## config.mk

```make
export PLATFORM = ihp-sg13g2
export DESIGN_NAME = aes_gcm_input_sequencer
export DESIGN_NICKNAME = d
export VERILOG_FILES = /design/src/rtl/aes_gcm_input_sequencer.sv
export SDC_FILE = /design/constraint.sdc
export NUM_CORES = 2
export LEC_CHECK = 0
export BUFFER_PORTS_ARGS = -buffer_cell sg13g2_buf_2
export CAP_MARGIN = 20
export CORE_MARGIN = 22
export CORE_UTILIZATION = 50
export DETAILED_ROUTE_END_ITERATION = 12
export PLACE_DENSITY = 0.69
export SETUP_SLACK_MARGIN = 0.3
export SKIP_CTS_REPAIR_TIMING = 1
export SLEW_MARGIN = 20
export SYNTH_ARGS = -nofsm -noshare
export SYNTH_HDL_FRONTEND = slang
export SYNTH_SLANG_ARGS = --single-unit
```

## constraint.sdc

```tcl
create_clock -name clk -period 3.4 [get_ports clk]
set_input_delay 0.34 -clock clk [delete_from_list [all_inputs] [get_ports clk]]
set_output_delay 0.34 -clock clk [all_outputs]
set_load 0.03 [all_outputs]
```

## src/rtl/aes_gcm_input_sequencer.sv

```systemverilog
// Buffers one AES-GCM instance (header + AAD/PT blocks) and replays it gap-free to the first stage.
// Ports: clk/rst_n, hdr valid/ready + key/iv/size, blk valid/ready + data, stage outputs, o_busy, o_err. Optional: AES_SEQ_ABORT_EN adds i_abort.
module aes_gcm_input_sequencer #(
  parameter int DEPTH = 16,
  parameter int AW    = $clog2(DEPTH)
) (
  input  logic         clk,
  input  logic         rst_n,
  input  logic         i_hdr_valid,
  output logic         o_hdr_ready,
  input  logic [0:127] i_hdr_key,
  input  logic [0:95]  i_hdr_iv,
  input  logic [0:127] i_hdr_size,
  input  logic         i_blk_valid,
  output logic         o_blk_ready,
  input  logic [0:127] i_blk_data,
`ifdef AES_SEQ_ABORT_EN
  input  logic         i_abort,
`endif
  output logic [0:127] o_cipher_key,
  output logic [0:95]  o_iv,
  output logic [0:127] o_instance_size,
  output logic [0:127] o_aad,
  output logic [0:127] o_plain_text,
  output logic         o_new_instance,
  output logic         o_pt_instance,
  output logic         o_busy,
  output logic         o_err
);

  localparam int CW = AW + 1;

  typedef enum logic [1:0] {IDLE, LOAD, ISSUE} state_t;

  state_t state, state_nx;

  logic [0:127] mem [DEPTH];
  logic [0:127] key_q;
  logic [0:127] size_q;
  logic [0:95]  iv_q;
  logic [CW-1:0] aad_q;
  logic [CW-1:0] total_q;
  logic [CW-1:0] wr_cnt;
  logic [CW-1:0] rd;

  logic [63:0] pt_len;
  logic [63:0] aad_len;
  logic [57:0] hdr_total;
  logic        hdr_bad;
  logic        hdr_fire;
  logic        blk_fire;
  logic        abort;
  logic        wr_last;
  logic        rd_last;

  assign pt_len    = i_hdr_size[0:63];
  assign aad_len   = i_hdr_size[64:127];
  // 58 bits holds the sum of two 57-bit block counts without wrap
  assign hdr_total = {1'b0, pt_len[63:7]}
                   + {1'b0, aad_len[63:7]};
  assign hdr_bad   = (hdr_total == 58'd0)
                   || (hdr_total > 58'(DEPTH))
                   || (|pt_len[6:0])
                   || (|aad_len[6:0]);

  // gated by rst_n so every output reads 0 while reset is held
  assign o_hdr_ready = rst_n && (state == IDLE);
  assign o_blk_ready = (state == LOAD) && (wr_cnt < total_q);
  assign o_busy      = (state != IDLE);

  assign hdr_fire = i_hdr_valid && o_hdr_ready;
  assign blk_fire = i_blk_valid && o_blk_ready;
  assign wr_last  = (wr_cnt == total_q - CW'(1));
  assign rd_last  = (rd == total_q - CW'(1));

`ifdef AES_SEQ_ABORT_EN
  assign abort = i_abort && (state == LOAD);
`else
  assign abort = 1'b0;
`endif

  always_ff @(posedge clk or negedge rst_n) begin
    if (!rst_n) state <= IDLE;
    else        state <= state_nx;
  end

  always_comb begin
    state_nx = state;
    unique case (state)
      IDLE: begin
        if (hdr_fire && !hdr_bad) state_nx = LOAD;
      end
      LOAD: begin
        if (abort)                   state_nx = IDLE;
        else if (blk_fire && wr_last) state_nx = ISSUE;
      end
      ISSUE: begin
        if (rd_last) state_nx = IDLE;
      end
      default: state_nx = IDLE;
    endcase
  end

  // block storage needs no reset: wr_cnt/rd gate what is read
  always_ff @(posedge clk) begin
    if (blk_fire && !abort) mem[wr_cnt[AW-1:0]] <= i_blk_data;
  end

  always_ff @(posedge clk or negedge rst_n) begin
    if (!rst_n) begin
      key_q           <= '0;
      iv_q            <= '0;
      size_q          <= '0;
      aad_q           <= '0;
      total_q         <= '0;
      wr_cnt          <= '0;
      rd              <= '0;
      o_cipher_key    <= '0;
      o_iv            <= '0;
      o_instance_size <= '0;
      o_aad           <= '0;
      o_plain_text    <= '0;
      o_new_instance  <= 1'b0;
      o_pt_instance   <= 1'b0;
      o_err           <= 1'b0;
    end else begin
      o_err <= 1'b0;
      if (state != ISSUE) begin
        o_aad          <= '0;
        o_plain_text   <= '0;
        o_new_instance <= 1'b0;
        o_pt_instance  <= 1'b0;
      end
      unique case (state)
        IDLE: begin
          if (hdr_fire) begin
            if (hdr_bad) begin
              o_err <= 1'b1;
            end else begin
              key_q   <= i_hdr_key;
              iv_q    <= i_hdr_iv;
              size_q  <= i_hdr_size;
              aad_q   <= aad_len[7 +: CW];
              total_q <= hdr_total[CW-1:0];
              wr_cnt  <= '0;
            end
          end
        end
        LOAD: begin
          if (abort) begin
            wr_cnt <= '0;
            o_err  <= 1'b1;
          end else if (blk_fire) begin
            wr_cnt <= wr_cnt + CW'(1);
            if (wr_last) rd <= '0;
          end
        end
        ISSUE: begin
          rd             <= rd + CW'(1);
          o_new_instance <= (rd == '0);
          if (rd == '0) begin
            o_cipher_key    <= key_q;
            o_iv            <= iv_q;
            o_instance_size <= size_q;
          end
          if (rd < aad_q) begin
            o_aad         <= mem[rd[AW-1:0]];
            o_plain_text  <= '0;
            o_pt_instance <= 1'b0;
          end else begin
            o_aad         <= '0;
            o_plain_text  <= mem[rd[AW-1:0]];
            o_pt_instance <= 1'b1;
          end
        end
        default: ;
      endcase
    end
  end

endmodule

```

==> out/results.txt <==
Initial core utilization -> 0.502
Slew Viols, Final -> 0
Clock sinks -> 3,028
Multi-input logic area -> 97,600 um2
Post-placement cell count -> 15,475
Skew-Pair Late Insertion Delay -> 510 ps
Cell Area, Synth -> 259,000 um2
Vias -> 102,809
Headroom to the max-slew limit -> 0.646
Min cycle time layout -> 3150 ps
Well tap count -> 0
Max Root-Sink Buffers -> 4
Upper clock frequency limit -> 317 MHz
CP Launch Type -> input pin
First-pass GRT wire length -> 866 mm
Max-fanout violation count -> 4
Final Skew -> 25.7 ps
Worst reg2reg endpoint -> mem[1][93]
Routed Antenna Nets -> 0
Final Hold Fails -> 0
Worst Path Required -> 3780 ps
Vias per cell -> 6.31
Status -> complete, but fails checks
PwrDens -> 254 nW/um2
Root buf cell -> buf_16
Critical R2R Launch -> total_q[0]
Reg area -> 148,000 um2
R2R setup slack -> 450 ps
Total wire length -> 616 mm
Hold Path Class -> in -> reg
Fin crit share -> 0.927
Final setup violating endpoints -> 0
Drt first pass iters -> 7
Placed cell areas -> 290,000 um2
Leakage power -> 14.8 uW
Max cap viols -> 0
Yosys cell types -> 38
Pre-CTS setup slack -> -432 ps
Main combinational cell family by area after synthesis -> multiplexers
Die X -> 764 um
Simple-gate share of the synthesized area -> 0.111
Setup ws final -> 248 ps
First DRT Iteration DRCs -> 5,916
Initial antenna violation count -> 22
Post-synthesis mux area share -> 0.204
H-Tree Depth -> 6
DRC viols -> 0
Worst-path maximum fanout -> 8
Clock transition at path regs -> 20 ps
CP arrival -> 3530 ps
Num CTS Buffers -> 448
Core area -> 517,000 um2
Total track usage -> 0.127
Gpl congestion -> 0.630
Compound-cell area share of the yosys netlist -> 0.0548
Vias in the first global route -> 103,714
Measured slew at the worst slew-check pin -> 887 ps
Design area -> 316,000 um2
Crit end category -> flip-flop
Synth warn -> 1
RSZ-0062 raised after global routing -> true
Share of layout cells above drive strength 1 -> 0.123
Max rail drop VDD -> 10.0 mV
Layout area overhead -> 21.8%
Fin cells -> 16,291
Hold Path End -> mem[15][93]
I/O pin total -> 1,098
Die Area -> 584,000 um2
XOR/XNOR share of the synthesized area -> 0.00548
Failing checks -> fanout limit
DR WL/cell -> 37.8 um
GRT overflow -> 0
Setup CP Type -> in -> reg
Cell depth of the worst flop-to-flop path -> 13
Post-synthesis sequential area ratio -> 0.572
CTS tree -> built
Worst hold margin -> 160 ps
#FFs+latches synth -> 3,028
Nets -> 16,770
Height of the die -> 764 um
Port Buffers -> 1,097
# rows -> 190
Mapped Cells -> 11,715
Hold_sp -> i_blk_data[34]
Filler cell count -> 24,485
DP HPWL -> 475 mm
Pin count of the biggest net entering global routing -> 17
Post-Syn Area per Cell -> 22.1 um2
WHS Path Cells -> 2
==> sequential cells by signal, indices dropped and copies added, names as in the netlist, 96 cells and up <==
name,cells
o_cipher_key,128
iv_q,96
o_aad,128
o_instance_size,128
o_iv,96
size_q,128
o_plain_text,128
mem,2048
key_q,128
==> synthesized netlist by cell type <==
cell / instances / area share
a221oi_1: 54 / 0.0030
nand4_1: 559 / 0.023
buf_1: 1063 / 0.030
or2_1: 34 / 0.0012
a22oi_1: 65 / 0.0027
xnor2_1: 57 / 0.0032
dfrbpq_1: 3028 / 0.57
and3_1: 25 / 0.0012
or3_1: 12 / 0.00059
buf_16: 10 / 0.0017
buf_8: 50 / 0.0045
nor3_2: 2 / 0.00013
xor2_1: 41 / 0.0023
nor4_2: 9 / 0.00076
nor2_1: 185 / 0.0052
tiehi: 1 / 0.000028
nand2_1: 1159 / 0.032
and4_1: 9 / 0.00050
mux2_1: 1729 / 0.12
mux4_1: 568 / 0.083
buf_4: 165 / 0.0092
nand3_1: 574 / 0.020
nor3_1: 57 / 0.0020
nor2b_2: 1 / 0.000049
nor2_2: 6 / 0.00025
and3_2: 1 / 0.000049
or4_1: 20 / 0.0011
o21ai_1: 1159 / 0.041
nand3b_1: 5 / 0.00024
a21oi_2: 2 / 0.00011
a21o_1: 59 / 0.0029
buf_2: 172 / 0.0060
nor2b_1: 389 / 0.014
nand2b_1: 50 / 0.0017
inv_1: 50 / 0.0010
nor4_1: 38 / 0.0016
and2_1: 150 / 0.0052
a21oi_1: 157 / 0.0055
==> through the flow <==
stage          power [uW]   util  setup TNS, ps
2_1_floorplan       49700      -              0
3_3_place_gp        50400  0.560         -34730
3_5_place_dp        50400  0.560        -105310
4_1_cts             80000  0.600              0
5_1_grt             81800  0.611              0
6_report            80400  0.611              0
==> worst max-delay path, stage by stage <==
cell and delay [ps]:
buf_2 70, xnor2_1 190, nor4_2 200, buf_2 120, nand3b_1 110, a221oi_1 180
buf_2 140, a21o_1 140, a221oi_1 110, buf_2 120, mux2_1 130, or4_1 210
or4_1 180, nor4_2 230, buf_8 160, buf_8 90, buf_8 100, buf_8 80
buf_1 200, buf_1 220, mux2_1 210
==> layer usage <==
metal,wire [um],track usage,vias to the layer above
Metal5,1070,0,-
Metal4,19600,0.00229,85
Metal3,291000,0.222,2740
Metal2,305000,0.291,48001
Metal1,-,-,51983
==> how the worst max path moves through the flow <==
stage                     from           to  cells after the start  slack, ps
6_report       i_hdr_size[111]     iv_q[24]                     21        250
5_1_grt             total_q[0]   mem[1][93]                     13        250
4_1_cts             total_q[0]   mem[1][93]                     13         60
3_5_place_dp   i_hdr_size[111]  mem[10][39]                     21       -430
3_3_place_gp   i_hdr_size[111]  mem[10][31]                     21        -90
2_1_floorplan  i_hdr_size[120]   mem[0][10]                     22        580
==> power by group <==
group          switching, uW  internal [uW]
clock                  10600          19300
combinational           1380            768
sequential                 0          48200
total                  12000          68300
==> area by class of cell <==
cell class,instances,share of cell area
tie,2048,0.0470
sequential,3028,0.469
clock buffer,453,0.0650
multi-input combinational,7176,0.309
timing repair buffer,3534,0.109
clock inverter,1,0.0000344
antenna,1,0.0000172
inverter,50,0.000861
==> cell usage in the layout, fill, tap and decap left out, types with 389 or more instances in the layout <==
cell,synthesis,layout
o21ai_1,1159,1159
nand2_1,1159,1154
buf_2,172,1296
mux4_1,568,568
tiehi,1,2048
buf_16,10,473
dfrbpq_1,3028,3028
buf_1,1063,1652
mux2_1,1729,1729
nor2b_1,389,389
nand3_1,574,574
nand4_1,559,559
==> cells by family after synthesis <==
| group | Yosys count |
|---|---|
| flops | 3028 |
| compound gates | 1496 |
| buf+inv | 1510 |
| mux | 2297 |
| other cells | 1 |
| xor+xnor | 98 |
| simple gates | 3285 |
(Power assumes the default switching activity.)
